The PDK used here is IHP SG13G2 with a modified .lib file: the timing, capacitance and power values were changed, while the .lef, .gds and wire RC files are unchanged. All results below are for the modified .lib, and differ from what the original PDK gives.

### config.mk
export PLATFORM = ihp-sg13g2
export DESIGN_NAME = serial_add_ctrl
export DESIGN_NICKNAME = d
export VERILOG_FILES = /design/src/rtl/serial_add_pkg.sv /design/src/rtl/serial_add_ctrl_fa.sv /design/src/rtl/serial_add_ctrl.sv
export SDC_FILE = /design/constraint.sdc
export NUM_CORES = 1
export LEC_CHECK = 0
export BUFFER_PORTS_ARGS = -buffer_cell sg13g2_buf_1
export CORE_MARGIN = 24
export CORE_UTILIZATION = 54
export DETAILED_ROUTE_END_ITERATION = 16
export LIB_FILES = /design/modified/sg13g2_stdcell_typ_1p20V_25C.lib
export PLACE_DENSITY = 0.78
export REMOVE_ABC_BUFFERS = 1
export SETUP_SLACK_MARGIN = 0.4
export SLEW_MARGIN = 20
export SYNTH_ARGS = -nofsm -noshare
export SYNTH_HDL_FRONTEND = slang
export SYNTH_HIERARCHICAL = 1
export SYNTH_SLANG_ARGS = --single-unit
### constraint.sdc
create_clock -name clk -period 1.1 [get_ports clk]
set_input_delay 0.33 -clock clk [delete_from_list [all_inputs] [get_ports clk]]
set_output_delay 0.33 -clock clk [all_outputs]
set_load 0.02 [all_outputs]
### src/rtl/serial_add_pkg.sv
// Shared constants for the bit-serial adder controller: FSM encoding and default width.
package serial_add_pkg;

    localparam int DEF_WIDTH = 8;

    typedef enum logic [1:0] {
        ST_IDLE  = 2'd0,
        ST_SHIFT = 2'd1,
        ST_DONE  = 2'd2
    } state_t;

endpackage

### src/rtl/serial_add_ctrl_fa.sv
// Combinational 1-bit full-adder leaf cell shared across every bit of a serial add.
module fa (
    input  logic Cin,
    input  logic A,
    input  logic B,
    output logic Cout,
    output logic Sum
);

    assign Sum  = A ^ B ^ Cin;
    assign Cout = (A & B) | (Cin & (A ^ B));

endmodule

### src/rtl/serial_add_ctrl.sv
// Bit-serial adder controller: one full-adder cell walks a WIDTH-bit add LSB first.
// Optional SERIAL_ADD_OVF_EN adds a registered two's-complement overflow output (ovf).
//
// state    | meaning
// ST_IDLE  | waiting for start; operands latched on the accepting edge
// ST_SHIFT | one bit per edge through the fa cell; WIDTH edges total
// ST_DONE  | one-cycle done pulse; sum/cout already hold the new result
module serial_add_ctrl
    import serial_add_pkg::*;
#(
    parameter int WIDTH = DEF_WIDTH
) (
    input  logic             clk,
    input  logic             rst_n,
    input  logic             start,
    input  logic [WIDTH-1:0] a,
    input  logic [WIDTH-1:0] b,
    input  logic             cin,
    output logic             busy,
    output logic             done,
    output logic [WIDTH-1:0] sum,
    output logic             cout
`ifdef SERIAL_ADD_OVF_EN
    ,
    output logic             ovf
`endif
);

    localparam int CNT_W = $clog2(WIDTH + 1);
    localparam logic [CNT_W-1:0] LAST_CNT = CNT_W'(WIDTH - 1);

    state_t           state_q, state_d;
    logic [WIDTH-1:0] a_q, b_q, res_q, sum_q;
    logic             carry_q, cout_q;
    logic [CNT_W-1:0] cnt_q;
    logic             accept, last;
    logic             fa_sum, fa_cout;
    logic [WIDTH-1:0] res_next;

    fa u_fa (
        .Cin  (carry_q),
        .A    (a_q[0]),
        .B    (b_q[0]),
        .Cout (fa_cout),
        .Sum  (fa_sum)
    );

    assign res_next = {fa_sum, res_q[WIDTH-1:1]};

    always_ff @(posedge clk or negedge rst_n) begin
        if (!rst_n) begin
            state_q <= ST_IDLE;
        end else begin
            state_q <= state_d;
        end
    end

    always_comb begin
        state_d = state_q;
        accept  = 1'b0;
        last    = 1'b0;
        case (state_q)
            ST_IDLE: begin
                if (start) begin
                    accept  = 1'b1;
                    state_d = ST_SHIFT;
                end
            end
            ST_SHIFT: begin
                if (cnt_q == LAST_CNT) begin
                    last    = 1'b1;
                    state_d = ST_DONE;
                end
            end
            ST_DONE: state_d = ST_IDLE;
            default: state_d = ST_IDLE;
        endcase
    end

    always_ff @(posedge clk or negedge rst_n) begin
        if (!rst_n) begin
            a_q     <= '0;
            b_q     <= '0;
            res_q   <= '0;
            carry_q <= 1'b0;
            cnt_q   <= '0;
            sum_q   <= '0;
            cout_q  <= 1'b0;
        end else if (accept) begin
            a_q     <= a;
            b_q     <= b;
            carry_q <= cin;
            cnt_q   <= '0;
        end else if (state_q == ST_SHIFT) begin
            a_q     <= a_q >> 1;
            b_q     <= b_q >> 1;
            carry_q <= fa_cout;
            res_q   <= res_next;
            cnt_q   <= cnt_q + CNT_W'(1);
            // Final edge publishes the result including the bit produced this cycle.
            if (last) begin
                sum_q  <= res_next;
                cout_q <= fa_cout;
            end
        end
    end

`ifdef SERIAL_ADD_OVF_EN
    logic ovf_q;

    // On the last shift edge carry_q is the carry into the MSB.
    always_ff @(posedge clk or negedge rst_n) begin
        if (!rst_n) begin
            ovf_q <= 1'b0;
        end else if (last) begin
            ovf_q <= carry_q ^ fa_cout;
        end
    end

    assign ovf = ovf_q;
`endif

    assign busy = (state_q == ST_SHIFT) || (state_q == ST_DONE);
    assign done = (state_q == ST_DONE);
    assign sum  = sum_q;
    assign cout = cout_q;

endmodule

### ihp-sg13g2_excerpts/config.mk
# Some lines of ihp-sg13g2/config.mk
# The design's config.mk overrides what is set with ?=.
export DONT_USE_CELLS += \
sg13g2_lgcp_1 \
sg13g2_sighold \
sg13g2_slgcp_1 \
sg13g2_dfrbp_2
export IO_PLACER_V ?= Metal2
export IO_PLACER_H ?= Metal3
export MIN_ROUTING_LAYER    ?= Metal2
export MAX_ROUTING_LAYER    ?= Metal5
### ihp-sg13g2_excerpts/tech.lef
# Some lines of ihp-sg13g2/lef/sg13g2_tech.lef
LAYER Metal1
  TYPE ROUTING ;
  DIRECTION HORIZONTAL ;
  PITCH 0.42 ;
  WIDTH 0.16 ;
END Metal1
LAYER Metal2
  TYPE ROUTING ;
  DIRECTION VERTICAL ;
  PITCH 0.48 ;
  WIDTH 0.20 ;
END Metal2
LAYER Metal3
  TYPE ROUTING ;
  DIRECTION HORIZONTAL ;
  PITCH 0.42 ;
  WIDTH 0.20 ;
END Metal3
LAYER Metal4
  TYPE ROUTING ;
  DIRECTION VERTICAL ;
  PITCH 0.48 ;
  WIDTH 0.20 ;
END Metal4
LAYER Metal5
  TYPE ROUTING ;
  DIRECTION HORIZONTAL ;
  PITCH 0.42 ;
  WIDTH 0.20 ;
END Metal5
# Some lines of ihp-sg13g2/lef/sg13g2_stdcell.lef
SITE CoreSite
  CLASS CORE ;
  SIZE 0.48 BY 3.78 ;
END CoreSite
### ihp-sg13g2_excerpts/setRC.tcl
# Some lines of ihp-sg13g2/setRC.tcl
# Resistance in kohm and capacitance in pF, per um of wire. Final timing uses extracted values instead.
set_layer_rc -layer Metal2 -resistance 2.53519E-03 -capacitance 1.69121E-04
set_layer_rc -layer Metal3 -resistance 1.54329E-03 -capacitance 1.82832E-04
set_layer_rc -layer Metal4 -resistance 6.31424E-04 -capacitance 1.66454E-04
set_layer_rc -layer Metal5 -resistance 6.84051E-04 -capacitance 8.57431E-05
set_wire_rc -signal -resistance 2.07259E-03 -capacitance 1.73072E-04
set_wire_rc -clock -resistance 2.48603E-03 -capacitance 1.44812E-04
### ihp-sg13g2_excerpts/modified/cells.lib
/* Modified .lib (not the original IHP SG13G2 values) */
/* An excerpt, not the whole library; the values are the modified ones that the flow read. Cells:
   for some kinds of gate, the type with the most total area after synthesis (run 1). It also covers
   part of the worst setup path after synthesis (run 1). Delay tables are given for some arcs of
   that path, cut to the rows and columns near its slews and loads. Of an arc's conditions, only
   those that set its delay on the path are kept. The other tables are samples, cut to their first
   index points. Everything else is left out. */
/* /design/modified/sg13g2_stdcell_typ_1p20V_25C.lib (modified) */
library (sg13g2_stdcell_typ_1p20V_25C) {
  delay_model : table_lookup;
  capacitive_load_unit (1,pf);
  leakage_power_unit : "1pW";
  time_unit : "1ns";
  voltage_unit : "1V";
  nom_voltage : 1.2;
  power_lut_template (POWER_7x7ds1) {
    variable_1 : input_transition_time;
    variable_2 : total_output_net_capacitance;
  }
  lu_table_template (TIMING_DELAY_7x7ds1) {
    variable_1 : input_net_transition;
    variable_2 : total_output_net_capacitance;
  }
  power_lut_template (passive_POWER_7x1ds1) {
    variable_1 : input_transition_time;
  }
  cell (sg13g2_a22oi_1) {
    area : 10.8486;
    cell_leakage_power : 123.59;
    pin (Y) {
      direction : "output";
      function : "!((A1*A2)+(B1*B2))";
      timing () {
        related_pin : "B1";
        timing_sense : negative_unate;
        timing_type : combinational;
        when : "(A1 * !A2)";
        cell_fall (TIMING_DELAY_7x7ds1) {
          index_1 ("0.0966, 0.174, 0.3294");
          index_2 ("0.001, 0.0234, 0.039");
          values ( \
            "0.0559636, 0.146007, 0.201618", \
            "0.0694447, 0.173166, 0.231373", \
            "0.0876796, 0.21767, 0.283048" \
          );
        }
      }
    }
    pin (A1) {
      direction : "input";
      capacitance : 0.00418987;
    }
    pin (A2) {
      direction : "input";
      capacitance : 0.00417918;
    }
    pin (B1) {
      direction : "input";
      capacitance : 0.00410112;
    }
    pin (B2) {
      direction : "input";
      capacitance : 0.00407078;
    }
  }
  cell (sg13g2_buf_2) {
    area : 9.072;
    cell_leakage_power : 165.206;
    pin (X) {
      direction : "output";
      function : "A";
      timing () {
        related_pin : "A";
        timing_sense : positive_unate;
        timing_type : combinational;
        cell_rise (TIMING_DELAY_7x7ds1) {
          index_1 ("0.0966, 0.174, 0.3294");
          index_2 ("0.001, 0.0468");
          values ( \
            "0.102859, 0.181195", \
            "0.129506, 0.209472", \
            "0.168071, 0.252689" \
          );
        }
      }
    }
    pin (A) {
      direction : "input";
      capacitance : 0.00395508;
    }
  }
  cell (sg13g2_dfrbpq_1) {
    area : 48.9888;
    cell_leakage_power : 433.939;
    pin (Q) {
      direction : "output";
      function : "IQ";
      timing () {
        related_pin : "CLK";
        timing_sense : non_unate;
        timing_type : rising_edge;
        cell_rise (TIMING_DELAY_7x7ds1) {
          index_1 ("0.0186, 0.0966");
          index_2 ("0.001, 0.0234");
          values ( \
            "0.165691, 0.234849", \
            "0.205516, 0.275284" \
          );
        }
      }
    }
    pin (CLK) {
      direction : "input";
      capacitance : 0.00396064;
      internal_power () {
        rise_power (passive_POWER_7x1ds1) {
          index_1 ("0.0186, 0.0966, 0.174");
          values ( \
            "0.0119305, 0.0115133, 0.0115419" \
          );
        }
      }
    }
    pin (D) {
      direction : "input";
      capacitance : 0.00203006;
    }
    pin (RESET_B) {
      direction : "input";
      capacitance : 0.00727392;
    }
    ff (IQ,IQN) {
      clear : "RESET_B'";
      clocked_on : "CLK";
      next_state : "D";
    }
  }
  cell (sg13g2_inv_1) {
    area : 5.4432;
    cell_leakage_power : 43.4722;
    pin (Y) {
      direction : "output";
      function : "!(A)";
      timing () {
        related_pin : "A";
        timing_sense : negative_unate;
        timing_type : combinational;
        cell_fall (TIMING_DELAY_7x7ds1) {
          index_1 ("0.0186, 0.0966, 0.174");
          index_2 ("0.001, 0.0234");
          values ( \
            "0.0222699, 0.080806", \
            "0.0444463, 0.131992", \
            "0.0564556, 0.170122" \
          );
        }
      }
    }
    pin (A) {
      direction : "input";
      capacitance : 0.00412913;
    }
  }
  cell (sg13g2_mux2_1) {
    area : 18.144;
    cell_leakage_power : 261.119;
    pin (X) {
      direction : "output";
      function : "(!S*A0)+(S*A1)";
      timing () {
        related_pin : "A0";
        timing_sense : positive_unate;
        timing_type : combinational;
        cell_rise (TIMING_DELAY_7x7ds1) {
          index_1 ("0.0186, 0.0966, 0.174");
          index_2 ("0.001, 0.0234, 0.039");
          values ( \
            "0.0590995, 0.111927, 0.145133", \
            "0.0856657, 0.138743, 0.172021", \
            "0.103744, 0.157489, 0.190874" \
          );
        }
      }
      internal_power () {
        related_pin : "S";
        rise_power (POWER_7x7ds1) {
          index_1 ("0.0186, 0.0966, 0.174");
          index_2 ("0.001, 0.0234");
          values ( \
            "0.0120721, 0.0125783", \
            "0.0119506, 0.0124312", \
            "0.0119091, 0.0122955" \
          );
        }
      }
    }
    pin (A0) {
      direction : "input";
      capacitance : 0.00294738;
    }
    pin (A1) {
      direction : "input";
      capacitance : 0.00305769;
    }
    pin (S) {
      direction : "input";
      capacitance : 0.00535333;
    }
  }
  cell (sg13g2_nand2_1) {
    area : 7.2576;
    cell_leakage_power : 83.683;
    pin (Y) {
      direction : "output";
      function : "!(A*B)";
      timing () {
        related_pin : "A";
        timing_sense : negative_unate;
        timing_type : combinational;
        cell_rise (TIMING_DELAY_7x7ds1) {
          index_1 ("0.0186, 0.0966");
          index_2 ("0.001, 0.0234, 0.039");
          values ( \
            "0.0279431, 0.106838, 0.160018", \
            "0.0537579, 0.159301, 0.214378" \
          );
        }
      }
      internal_power () {
        related_pin : "B";
        rise_power (POWER_7x7ds1) {
          index_1 ("0.0186, 0.0966, 0.174");
          index_2 ("0.001, 0.0234");
          values ( \
            "0.00222505, 0.00239335", \
            "0.00205104, 0.00223807", \
            "0.00218375, 0.00216773" \
          );
        }
      }
    }
    pin (A) {
      direction : "input";
      capacitance : 0.00392486;
    }
    pin (B) {
      direction : "input";
      capacitance : 0.00405024;
    }
  }
  cell (sg13g2_nor2_1) {
    area : 7.2576;
    cell_leakage_power : 49.7541;
    pin (Y) {
      direction : "output";
      function : "!(A+B)";
    }
    pin (A) {
      direction : "input";
      capacitance : 0.00310149;
    }
    pin (B) {
      direction : "input";
      capacitance : 0.00297744;
    }
  }
  cell (sg13g2_nor3_1) {
    area : 9.072;
    pin (Y) {
      direction : "output";
      function : "!(A+B+C)";
      timing () {
        related_pin : "A";
        timing_sense : negative_unate;
        timing_type : combinational;
        cell_rise (TIMING_DELAY_7x7ds1) {
          index_1 ("0.0186, 0.0966");
          index_2 ("0.001, 0.0234");
          values ( \
            "0.0644839, 0.231506", \
            "0.0859656, 0.254507" \
          );
        }
      }
    }
    pin (A) {
      direction : "input";
      capacitance : 0.0030712;
    }
    pin (B) {
      direction : "input";
      capacitance : 0.00308271;
    }
    pin (C) {
      direction : "input";
      capacitance : 0.00295674;
    }
  }
  cell (sg13g2_o21ai_1) {
    area : 9.072;
    cell_leakage_power : 94.98;
    pin (Y) {
      direction : "output";
      function : "!((A1+A2)*B1)";
      timing () {
        related_pin : "A1";
        timing_sense : negative_unate;
        timing_type : combinational;
        cell_rise (TIMING_DELAY_7x7ds1) {
          index_1 ("0.0186, 0.0966");
          index_2 ("0.001, 0.0234, 0.039");
          values ( \
            "0.0474575, 0.158775, 0.234999", \
            "0.0676973, 0.181783, 0.258207" \
          );
        }
      }
    }
    pin (A1) {
      direction : "input";
      capacitance : 0.00357384;
    }
    pin (A2) {
      direction : "input";
      capacitance : 0.00354104;
    }
    pin (B1) {
      direction : "input";
      capacitance : 0.00340221;
    }
  }
  cell (sg13g2_or2_1) {
    area : 9.072;
    cell_leakage_power : 102.257;
    pin (X) {
      direction : "output";
      function : "(A+B)";
      timing () {
        related_pin : "A";
        timing_sense : positive_unate;
        timing_type : combinational;
        cell_rise (TIMING_DELAY_7x7ds1) {
          index_1 ("0.0186, 0.0966, 0.174");
          index_2 ("0.001, 0.0234, 0.039");
          values ( \
            "0.0411477, 0.0893089, 0.121015", \
            "0.0682772, 0.11682, 0.148565", \
            "0.0857728, 0.134951, 0.166666" \
          );
        }
      }
    }
    pin (A) {
      direction : "input";
      capacitance : 0.00291312;
    }
    pin (B) {
      direction : "input";
      capacitance : 0.0027106;
    }
  }
  cell (sg13g2_xnor2_1) {
    area : 14.5152;
    cell_leakage_power : 169.447;
    pin (Y) {
      direction : "output";
      function : "!(A^B)";
      timing () {
        related_pin : "A";
        timing_sense : non_unate;
        timing_type : combinational;
        cell_rise (TIMING_DELAY_7x7ds1) {
          index_1 ("0.0186, 0.0966");
          index_2 ("0.001, 0.0234");
          values ( \
            "0.0500444, 0.171502", \
            "0.0753828, 0.201096" \
          );
        }
      }
    }
    pin (A) {
      direction : "input";
      capacitance : 0.00764563;
    }
    pin (B) {
      direction : "input";
      capacitance : 0.0069201;
    }
  }
}
(results with the modified .lib)
Word-level counts from Yosys, hierarchy flattened. Cells that the tools add are included.

Register bits after elaboration: 40. Output and inout port bits: 11. Word-level logic and storage cells: 41.

$add $sub $neg: 1. Eq/ne operators: 5. Multiplexer cells: 15. Bitwise gates (word level): 6. Reduce and logical (&&, ||, !) cells: 6.

Operator list (count): $mux 8 (4); $mux 4 (2); $mux 1 (6); $add 4x1->4 const B (1); $eq 4x3->1 const B (1); $mux 2 (2); $ne 2x2->1 const B (2); $pmux 2 s2 (1); $reduce_and 2->1 (2); $reduce_and 3->1 (1); $and 1x1->1 (2); $eq 2x1->1 const B (1); $eq 2x2->1 const B (1); $logic_not 2->1 (1); $reduce_bool 2->1 (1); $xor 1x1->1 (2); $logic_or 1x1->1 (1); $not 1->1 (1); $or 1x1->1 (1).

Longest topological paths before layout. Gate-level depths: netlist (run 1).

Depth after elaboration: 5. Mapped depth: 6. Mapped depth without buffers: 4.

Cells and area by module. The synthesis (run 1) kept the hierarchy.

Modules (own cells, without submodules): serial_add_ctrl (times used 1, cells an instance 137, area each 2931.5 um^2, sequential area each 1910.6 um^2); fa (times used 1, cells an instance 5, area each 52.6 um^2, sequential area each 0.0 um^2).

Worst setup path before layout (run 1). Ideal clock, no wire load.

Path type: input to register. Start point: input port start. End point: register a_q[1]. Arrival: 0.846 ns. Required time: 0.972 ns. Path slack: 0.126 ns. Stages: 5. Buffers on the path: 1. Path through: inv_1 -> nor3_1 -> buf_2 -> a22oi_1 -> nand2_1.

Cells in the longest elaborated chain, start to end: 3.

RTL lines: start: declaration (RTL line serial_add_ctrl.sv:15) `input logic start,`; $mux 1 (*) (RTL line serial_add_ctrl.sv:64) `if (start) begin`; $mux 1 (*) (RTL line serial_add_ctrl.sv:62) `case (state_q)`; $mux 8 or $reduce_bool 2->1 (tied branches); end signal: assignment (RTL line serial_add_ctrl.sv:95) `a_q <= a_q >> 1;`; end: declaration (RTL line serial_add_ctrl.sv:33) `logic [WIDTH-1:0] a_q, b_q, res_q, sum_q;`.

Every way passes the cells marked *; elsewhere a longest branch is shown, timed or not. A chain may end at the register's enable or synchronous reset.

Worst setup path after layout (run 1).
Start point: register state_q[1]. End point: output port busy.

Cells in the longest elaborated chain, start to end: 2.

RTL lines: start: declaration (RTL line serial_add_ctrl.sv:32) `state_t state_q, state_d;`; start signal: assignment (RTL line serial_add_ctrl.sv:54) `state_q <= state_d;`; $eq 2x1->1 or $eq 2x2->1 (tied branches) (RTL line serial_add_ctrl.sv:123) `assign busy = (state_q == ST_SHIFT) || (state_q == ST_DONE);`; $logic_or 1x1->1 (*) (RTL line serial_add_ctrl.sv:123); end: declaration (RTL line serial_add_ctrl.sv:19) `output logic busy,`.

Marks and branches as above.

The excerpt's cells in the synthesized netlist (run 1).
Instances and area: dfrbpq_1 (count 39, area of all instances 1910.6 um^2); mux2_1 (count 16, area of all instances 290.3 um^2); nand2_1 (count 35, area of all instances 254.0 um^2); a22oi_1 (count 15, area of all instances 162.7 um^2); o21ai_1 (count 6, area of all instances 54.4 um^2); buf_2 (count 5, area of all instances 45.4 um^2); nor2_1 (count 5, area of all instances 36.3 um^2); xnor2_1 (count 2, area of all instances 29.0 um^2); inv_1 (count 2, area of all instances 10.9 um^2); nor3_1 (count 1, area of all instances 9.1 um^2); or2_1 (count 1, area of all instances 9.1 um^2); types not in the excerpt (11) (count 15, area of all instances 172.4 um^2); total (count 142, area of all instances 2984.1 um^2).

Cell delays on the worst setup path before layout (run 1). Ideal clock, no wire load.

Path type: input to register. Input arrival: 0.3300 ns.

Arcs: inv_1 (arc A to Y, edges rise to fall, slew at the input 0.0000 ns, fanout 1, load 0.0031 pF, arc delay 0.0218 ns, output arrival 0.3518 ns); nor3_1 (arc A to Y, edges fall to rise, slew at the input 0.0145 ns, fanout 4, load 0.0154 pF, arc delay 0.1706 ns, output arrival 0.5225 ns); buf_2 (arc A to X, edges rise to rise, slew at the input 0.1927 ns, fanout 10, load 0.0429 pF, arc delay 0.2078 ns, output arrival 0.7302 ns); a22oi_1 (arc B1 to Y, edges rise to fall, slew at the input 0.1087 ns, fanout 1, load 0.0039 pF, arc delay 0.0699 ns, output arrival 0.8001 ns); nand2_1 (arc A to Y, edges fall to rise, slew at the input 0.0612 ns, fanout 1, load 0.0020 pF, arc delay 0.0463 ns, output arrival 0.8464 ns).

Arrival: 0.8464 ns. Required time: 0.9720 ns. Path slack: 0.1256 ns.

(results with the modified .lib)
==> impl_metrics.json, run 1 <==
{
  "diodes": 0,
  "crit_buf_inv": 1,
  "num_vias": 1307,
  "port_buffers": 30,
  "vias_per_cell": 6.02,
  "clockBufferDepth": 2,
  "fin_area_um2": 3990,
  "internal_power_uw": 4250,
  "setup_slack_ns": -0.0665,
  "critical-path-max-stage-delay_ns": 0.23,
  "power.density_nw_per_um2": 1440,
  "finalHoldViolations": 0,
  "path_max_fanout": 3,
  "final_net_count": 238,
  "slowest_stage": "dfrbpq_2",
  "ant_nets": 0,
  "hold_buffers": 0,
  "path_cells": "nand2b_2 -> nand2b_1 -> buf_2",
  "gp_congestion": 0.495,
  "drt_first_iter_violations": 49,
  "post-route-min-period_ns": 1.17,
  "synth_warnings": 4,
  "ctsRootBufferMaster": "buf_4",
  "die_area_um2": 15000,
  "finClkSkew_ns": 0.00462,
  "synth_area_um2": 2980,
  "grt_max_degree": 9,
  "syn_area_per_cell_um2": 21.0,
  "layout-drive-gt1-share": 0.300,
  "wl_metal3_um": 2600,
  "drv_fanout": 0,
  "cts_tree": "built",
  "drt-metal2-wl_um": 3200,
  "synthMuxAreaShare": 0.0973,
  "num-fill-cells": 209,
  "area_growth_pct": 33.6,
  "worst_ep_required_time_ns": 0.77,
  "drv_cap": 0,
  "synth_xor_area_frac": 0.0146,
  "swShare": 0.263,
  "rows": 19,
  "initial_core_util": 0.562,
  "dr_wl_metal4_um": 39,
  "rsz0062_at_grt": "true",
  "path_clk_slew_ns": 0.05,
  "slew_viol_final": 0,
  "route.detailed.drc": 0,
  "path_class": "register to output port",
  "ys_seq_area_frac": 0.640,
  "hold_slack_ns": 0.217,
  "power_leakage_uw": 0.127,
  "power_switching_uw": 1510,
  "setup_violations": 11,
  "ir_worst_vdd_uv": 6740,
  "worstMarginPinSlew_ns": 0.169,
  "arrival_ns": 0.84,
  "cts_htree_levels": 3,
  "io_pins": 31,
  "hold_class": "primary input to register",
  "syn_inst": 142,
  "well_tap_count": 0,
  "numCtsBuffers": 9,
  "placed_cell_area_um2": 3380,
  "status": "finished with violations",
  "grt_pass1_wl_um": 8930,
  "ys_seq_elements": 39,
  "coreArea_um2": 5310,
  "min_period_over_period": 1.06,
  "hpwlAfterDp_um": 4030,
  "grt_pass1_vias": 1381,
  "antenna_found_initial": 0,
  "gr-total-overflow": 0,
  "clkPwrFrac": 0.114,
  "drtPass1Iterations": 4,
  "ys_types": 22,
  "synth-compound-area-share": 0.0801,
  "seqPwrFrac": 0.574,
  "final_core_util": 0.751,
  "wl_per_cell_um": 26.9,
  "max_freq_ghz": 0.857,
  "regToRegSetupSlack_ns": -0.05,
  "violations": "negative setup slack",
  "fp.dieW_um": 122,
  "slew_headroom": 0.933,
  "synth_comb_area_leader": "simple AND/OR/NAND/NOR gates",
  "start_kind": "register",
  "crit_family": "flip-flops",
  "clock_latency_ns": 0.28,
  "fp.dieH_um": 122,
  "track_usage": 0.0560,
  "cts_sinks": 39,
  "wirelength_um": 5850,
  "pwr-share-comb": 0.312,
  "end_kind": "output port",
  "synth-simple-area-share": 0.134
}
per-layer routing:
layer | up-vias | track usage | share of wire
Metal1 | 671 | - | -
Metal2 | 624 | 0.142 | 0.55
Metal3 | 12 | 0.0884 | 0.45
Metal4 | 0 | 0 | 0.0067
Metal5 | - | 0 | 0
per-stage QoR:
step	total power, uW	setup WS (ns)	setup TNS (ns)	instances
6_report	5760	-0.0665	-0.443	217
5_1_grt	6020	-0.123	-1.12	217
4_1_cts	5490	-0.0683	-0.0683	207
3_5_place_dp	4560	-0.0364	-0.269	183
3_3_place_gp	4480	-0.00626	-0.00891	183
2_1_floorplan	4070	-0.441	-6.53	134
sequential cells by signal, indices dropped and copies added (netlist names):
name and count:
sum 8, carry_q 1, b_q 8, cnt_q 4, cout 1, res_q 7, state_q 2, a_q 8
tightest hold or removal path, cell delays in order:
cell	delay, ns
buf_1	0.07
nand2_2	0.04
o21ai_1	0.03
logic make-up after synthesis:
group	count (synthesis)
buffers and inverters	10
muxes	16
AOI/OAI and AO/OA	23
DFF	39
and+or+nand+nor	51
xor gates and xnor gates	3
power by group through the flow:
stage / Combinational, uW / Clock (uW) / Sequential, uW
3_5_place_dp: 1300 / 0 / 3260
5_1_grt: 1950 / 723 / 3360
2_1_floorplan: 809 / 0 / 3270
4_1_cts: 1570 / 665 / 3260
3_3_place_gp: 1250 / 0 / 3230
6_report: 1800 / 658 / 3310
placed cells by master, fill, tap and decap left out, types with 5 or more instances in the layout:
| cell type | count |
|---|---|
| dfrbpq_2 | 8 |
| mux2_1 | 16 |
| nand2_2 | 5 |
| o21ai_1 | 6 |
| buf_1 | 37 |
| nand2_1 | 30 |
| dfrbpq_1 | 31 |
| buf_2 | 15 |
| a22oi_1 | 15 |
| buf_4 | 11 |
| buf_8 | 18 |
cell usage after synthesis (all sizes together):
cell type	n	area [um^2]
nand3	2	18.1
inv	2	10.9
o21ai	6	54.4
dfrbpq	39	1910
nor3	1	9.07
nor2	6	47.2
nand3b	1	12.7
buf	8	90.7
a21o	1	12.7
xnor2	2	29.0
xor2	1	14.5
or2	1	9.07
nor2b	1	12.7
nand2	35	254
a21oi	1	9.07
a22oi	15	163
mux2	16	290
nand2b	4	36.3
final cells by class:
class | instances | area (um^2) | area share
Timing Repair Buffer | 73 | 904 | 0.227
Clock inverter | 1 | 5.44 | 0.00136
Clock buffer | 9 | 131 | 0.0328
Inverter | 2 | 12.7 | 0.00318
Multi-Input combinational cell | 93 | 1010 | 0.253
Sequential cell | 39 | 1930 | 0.483
what timing repair did:
action,CTS,global route
resized for setup,35,20
setup buffers,14,10
pin swaps,2,14
gates cloned,0,0
setup endpoints to repair,50,50
path summary, 6_finish.rpt:
| kind | start | end | depth (start not counted) |
|---|---|---|---|
| worst max-delay path | state_q[1]$_DFFE_PN0P_ | busy | 3 |
| min in group asynchronous | rst_n | b_q[5]$_DFFE_PN0P_ | 2 |
| worst max register to register | state_q[1]$_DFFE_PN0P_ | sum[0]$_DFFE_PN0P_ | 7 |
| max in group asynchronous | rst_n | cnt_q[0]$_DFFE_PN0P_ | 3 |
| worst min register to register | res_q[1]$_DFFE_PN0P_ | res_q[1]$_DFFE_PN0P_ | 1 |
| worst min-delay path | b[7] | b_q[7]$_DFFE_PN0P_ | 3 |
Power figures use the tool's default switching activity.
==> run 2, diff against run 1 <==
--- a/config.mk
+++ b/config.mk
@@ -12,3 +12,3 @@
 export LIB_FILES = /design/modified/sg13g2_stdcell_typ_1p20V_25C.lib
-export PLACE_DENSITY = 0.78
+export PLACE_DENSITY = 0.8
 export REMOVE_ABC_BUFFERS = 1
--- a/constraint.sdc
+++ b/constraint.sdc
@@ -3,2 +3,2 @@
 set_output_delay 0.33 -clock clk [all_outputs]
-set_load 0.02 [all_outputs]
+set_load 0.1 [all_outputs]
(results with the modified .lib)
==> run 2 against run 1 <==
  * The run still ends with negative setup slack unresolved
  * Fmax shrank 2.6%
  * Routed wire length fell by 4.1%
  * Sequential power about the same
  * Largest cell class unchanged
  * Largest power group unchanged
  * First-iteration DRC count is 6.1% lower
==> impl_metrics.json, run 2 (synthesis gave the netlist of run 1 again) <==
{
  "status": "finished with violations",
  "violations": "negative setup slack",
  "grt_pass1_vias": 1361,
  "power.density_nw_per_um2": 1550,
  "drv_fanout": 0,
  "drt-metal2-wl_um": 3010,
  "rsz0062_at_grt": "true",
  "wl_per_cell_um": 25.3,
  "path_clk_slew_ns": 0.05,
  "start_kind": "register",
  "final_common_cell": "buf_1",
  "setup_slack_ns": -0.0970,
  "holdPathStages": 3,
  "route.detailed.drc": 0,
  "clock_latency_ns": 0.27,
  "vias_per_cell": 5.72,
  "path_max_fanout": 3,
  "worst_ep_required_time_ns": 0.77,
  "drv_cap": 0,
  "drtPass1Iterations": 4,
  "die_area_um2": 15000,
  "grt_max_degree": 9,
  "finalPower_uw": 6460,
  "final_core_util": 0.783,
  "area_growth_pct": 39.3,
  "cts_htree_levels": 3,
  "wl_metal3_um": 2530,
  "hold_slack_ns": 0.229,
  "max_freq_ghz": 0.835,
  "io_pins": 31,
  "worstMarginPinSlew_ns": 0.193,
  "cts_tree": "built",
  "port_buffers": 30,
  "finalHoldViolations": 0,
  "post-route-min-period_ns": 1.20,
  "antenna_found_initial": 0,
  "ctsRootBufferMaster": "buf_4",
  "initial_core_util": 0.562,
  "num-fill-cells": 201,
  "ant_nets": 0,
  "fp.dieH_um": 122,
  "slew_viol_final": 0,
  "hold_buffers": 0,
  "arrival_ns": 0.87,
  "track_usage": 0.0567,
  "coreArea_um2": 5310,
  "slew_headroom": 0.923,
  "gp_congestion": 0.500,
  "end_kind": "output port",
  "dr_wl_metal4_um": 66,
  "hold_start": "b[7]",
  "startpoint": "state_q[1]$_DFFE_PN0P_",
  "gr-total-overflow": 0,
  "hold_end": "b_q[7]$_DFFE_PN0P_",
  "r2r-end": "sum[5]$_DFFE_PN0P_",
  "fp.dieW_um": 122,
  "reg2regPathDepth": 7,
  "wirelength_um": 5610,
  "ir_worst_vdd_uv": 13600,
  "diodes": 0,
  "clockBufferDepth": 2,
  "setup_violations": 12,
  "min_period_over_period": 1.09,
  "power_leakage_uw": 0.119,
  "numCtsBuffers": 9,
  "multiInputGateArea_um2": 1020,
  "finClkSkew_ns": 0.00327,
  "grt_pass1_wl_um": 8930,
  "well_tap_count": 0,
  "hpwlAfterDp_um": 3890,
  "final_net_count": 243,
  "worstReg2RegStart": "state_q[1]$_DFFE_PN0P_",
  "drt_first_iter_violations": 46,
  "pre_cts_slack_ns": 0.000714,
  "regToRegSetupSlack_ns": -0.09,
  "hold_class": "primary input to register",
  "path_class": "register to output port",
  "regArea_um2": 1930,
  "num_vias": 1269,
  "layout_common_cells": "buf_1, nand2_1, dfrbpq_1, buf_8, mux2_1",
  "layout-drive-gt1-share": 0.324,
  "rows": 19,
  "cts_sinks": 39
}
[run 2: changes by cell type in the layout (fill, tap and decap cells not counted), moves of 2 or more]
cell / delta
dfrbpq_2: +3
nand2_1: -2
buf_4: +2
dfrbpq_1: -3
buf_1: +4
buf_2: -8
nand2_2: +2
buf_8: +7
[run 2: per-layer routing]
layer   vias to the layer above  part of all wire  GRT usage
Metal1                      682                 -          -
Metal2                      574              0.54      0.140
Metal3                       13              0.45     0.0924
Metal4                        0             0.012          0
Metal5                        -                 0          0
[run 2: worst max-delay path by stage]
stage / end / cells after the start / slack, ns
6_report: busy / 4 / -0.1
2_1_floorplan: busy / 3 / -0.61
3_5_place_dp: a_q[6]$_DFFE_PN0P_ / 7 / 0.0007
4_1_cts: busy / 3 / -0.15
5_1_grt: busy / 4 / -0.16
3_3_place_gp: a_q[6]$_DFFE_PN0P_ / 7 / 0.02
[run 2: area by class of cell]
class / count / area share
clock buffer: 9 / 0.0314
sequential: 39 / 0.464
multi-input combinational: 93 / 0.246
inverter: 2 / 0.00306
timing repair buffer: 78 / 0.254
clock inverter: 1 / 0.00131
[run 2: per-stage QoR]
stage / instance area, um^2 / std cells / setup TNS, ns
2_1_floorplan: 2890 / 134 / -7.19
3_3_place_gp: 3460 / 184 / 0
3_5_place_dp: 3460 / 184 / 0
4_1_cts: 4020 / 216 / -0.592
5_1_grt: 4160 / 222 / -1.65
6_report: 4160 / 222 / -1.01
[run 2: worst max-delay path: stages, from the launching register on]
cell      delay, ns
dfrbpq_2       0.23
inv_2          0.05
nor2_2         0.06
nand2b_2       0.13
buf_8          0.13
[run 2: repair_timing]
item                                    in CTS  in global routing
endpoints found under the setup margin      50                 50
resized for setup                           45                 12
pin swaps                                    4                  2
endpoints found under the hold margin        0                  0
setup buffers                               22                  6
[run 2: power breakdown]
group	internal [uW]	switching [uW]	total (uW)
Clock	262	383	645
Sequential	2990	326	3310
Combinational	1200	1300	2500
==> run 3, diff against run 2 <==
- ABC_AREA: not set -> 1
- CORE_UTILIZATION: 54 -> 55
(results with the modified .lib)
==> run 3 against run 2 <==
  * The flow still finishes with violations (negative setup slack)
  * Sequential share of layout area rose by 0.76 points
  * Count of clock-buffer cells in the layout did not move
  * Final area is 1.5% lower
  * Die area up 2.6%
  * Setup slack worse by 0.0070 ns
  * Core utilization fell by 3.1 points
  * Power up 7.5%
  * Sequential cell count is the same
  * Worst hold slack got worse by 0.0031 ns
  * Fmax down 0.59%
  * Critical endpoint unchanged
  * Largest power group unchanged
  * Highest routed layer unchanged
==> impl_metrics.json, run 3 <==
{
  "final_core_util": 0.751,
  "start_kind": "register",
  "swShare": 0.340,
  "final_net_count": 266,
  "area_growth_pct": 29.2,
  "cts_htree_levels": 3,
  "grt-busiest-layer": "Metal2",
  "ir_worst_vdd_uv": 7060,
  "slew_headroom": 0.913,
  "metal4_usage": 0,
  "status": "finished with violations",
  "fp.dieW_um": 124,
  "path_clk_slew_ns": 0.05,
  "internal_power_uw": 4580,
  "path_max_fanout": 4,
  "grt_pass1_wl_um": 9150,
  "regToRegSetupSlack_ns": 0.09,
  "drtPass1Iterations": 4,
  "power_leakage_uw": 0.125,
  "coreArea_um2": 5450,
  "ys_top_cells_by_area": "dfrbpq_1, o21ai_1, a22oi_1",
  "pwr-share-comb": 0.407,
  "power_switching_uw": 2360,
  "ctsRootBufferMaster": "buf_4",
  "worstReg2RegStart": "state_q[0]$_DFFE_PN0P_",
  "wirelength_um": 5680,
  "clock_latency_ns": 0.28,
  "power.density_nw_per_um2": 1700,
  "finClkSkew_ns": 0.00559,
  "setup_slack_ns": -0.104,
  "drt_first_iter_violations": 112,
  "num-fill-cells": 224,
  "fp.dieH_um": 124,
  "path_class": "register to output port",
  "antenna_found_initial": 0,
  "post-route-min-period_ns": 1.20,
  "syn_inst": 178,
  "initial_core_util": 0.582,
  "arrival_ns": 0.87,
  "end_kind": "output port",
  "clockBufferDepth": 2,
  "grt_max_degree": 9,
  "finalHoldViolations": 0,
  "route.detailed.drc": 0,
  "gp_congestion": 0.511,
  "syn_area_per_cell_um2": 17.8,
  "hold_class": "primary input to register",
  "worstMarginPinSlew_ns": 0.218,
  "slowest_stage": "dfrbpq_2",
  "wl_per_cell_um": 23.2,
  "yosys.area.top_type": "dfrbpq_1",
  "reg2regPathDepth": 8,
  "slew_viol_final": 0,
  "gr-total-overflow": 0,
  "yosysMostFrequentCell": "dfrbpq_1",
  "crit_end": "busy",
  "drv_fanout": 0,
  "layout-drive-gt1-share": 0.371,
  "ys_seq_elements": 39,
  "track_usage": 0.0529,
  "io_pins": 31,
  "cts_tree": "built",
  "violations": "negative setup slack",
  "ant_nets": 0,
  "layout_common_cells": "buf_1, dfrbpq_1, inv_1, o21ai_1, nor2_2",
  "use_metal3": 0.0890,
  "grt_pass1_vias": 1514,
  "die_area_um2": 15400,
  "critical-path-max-stage-delay_ns": 0.24,
  "path_cells": "inv_2 -> nor2_2 -> nand2b_2 -> buf_8",
  "well_tap_count": 0,
  "clkPwrFrac": 0.092,
  "pre_cts_slack_ns": -0.000916,
  "synth_warnings": 4,
  "use_metal2": 0.127,
  "ys_seq_area_frac": 0.603,
  "vias_per_cell": 5.72,
  "num_vias": 1402,
  "ys.flop_type": "dfrbpq_1",
  "netlist.area_leader.share": 0.603,
  "final_common_cell": "buf_1",
  "min_period_over_period": 1.09,
  "ys_types": 23,
  "startpoint": "state_q[1]$_DFFE_PN0P_",
  "drv_cap": 0,
  "seqPwrFrac": 0.500,
  "synth_area_um2": 3170,
  "hpwlAfterDp_um": 4180,
  "port_buffers": 30,
  "r2r-end": "cnt_q[3]$_DFFE_PN0P_",
  "rsz0062_at_grt": "true",
  "worst_ep_required_time_ns": 0.77,
  "numCtsBuffers": 9,
  "rows": 19,
  "diodes": 0,
  "cts_sinks": 39,
  "max_freq_ghz": 0.831,
  "yosys-top-cells-count": "dfrbpq_1, inv_1, o21ai_1",
  "setup_violations": 2
}
==> run 3: layout make-up <==
class                   instances  area [um^2]  share of cell area
flip-flops and latches         39         1930               0.472
multi-input cells             100         1040               0.254
repair buffers                 65          798               0.195
inverters                      31          189              0.0461
clock buffers                   9          131              0.0319
clock inverters                 1         5.44             0.00133
==> run 3: logic make-up (layout without fill, tap and decap cells) <==
family	after synthesis	count (layout)	share of synthesized area
buffers and inverters	39	106	0.0934
multiplexers	4	4	0.0229
flip-flops	39	39	0.603
AND/OR/NAND/NOR	53	53	0.147
XOR/XNOR	1	1	0.00458
AO/OA/AOI/OAI	42	42	0.129
==> run 3: critical path: cells and delay by family (launching register included) <==
family / cells / cell delay [ns]
buffers and inverters: 2 / 0.17
DFF: 1 / 0.24
and+or+nand+nor: 2 / 0.19
==> run 3: repair_timing <==
item                       in CTS  in global routing
hold buffers                    0                  0
setup endpoints to repair      66                 83
pin swaps                       7                  4
setup buffers                  12                  3
gates resized for setup        48                 19
==> run 3: through the flow <==
stage / cell area, um^2 / power, uW / cells / hold slack, ns / TNS (ns)
global placement: 3560 / 5620 / 220 / 0.284 / 0
finish: 4090 / 6940 / 245 / 0.226 / -0.174
CTS: 4010 / 6830 / 242 / 0.214 / -0.203
detailed placement: 3560 / 5730 / 220 / 0.286 / -0.000916
global route: 4090 / 7270 / 245 / 0.212 / -0.293
floorplan: 3060 / 5010 / 170 / 0.274 / -1.04
==> run 3: per-layer routing <==
layer   wire length, um  vias up
Metal2             2990      620
Metal1                -      746
Metal5                0        -
Metal3             2520       36
Metal4              162        0
==> run 3: how the worst min path moves through the flow <==
stage,start,endpoint,slack [ns],cells past startpoint
final,a[7],a_q[7]$_DFFE_PN0P_,0.23,3
after global routing,a[7],a_q[7]$_DFFE_PN0P_,0.21,3
after CTS,a[7],a_q[7]$_DFFE_PN0P_,0.21,3
after detailed placement,cnt_q[2]$_DFFE_PN0P_,cnt_q[2]$_DFFE_PN0P_,0.29,2
after global placement,cnt_q[2]$_DFFE_PN0P_,cnt_q[2]$_DFFE_PN0P_,0.28,2
after floorplan,cnt_q[2]$_DFFE_PN0P_,cnt_q[2]$_DFFE_PN0P_,0.27,2
==> run 3: power by group through the flow <==
stage | sequential, uW | clock [uW] | combinational [uW]
floorplan | 3860 | 0 | 1150
global placement | 3380 | 0 | 2240
detailed placement | 3410 | 0 | 2330
CTS | 3460 | 661 | 2710
global route | 3530 | 714 | 3030
finish | 3470 | 642 | 2830
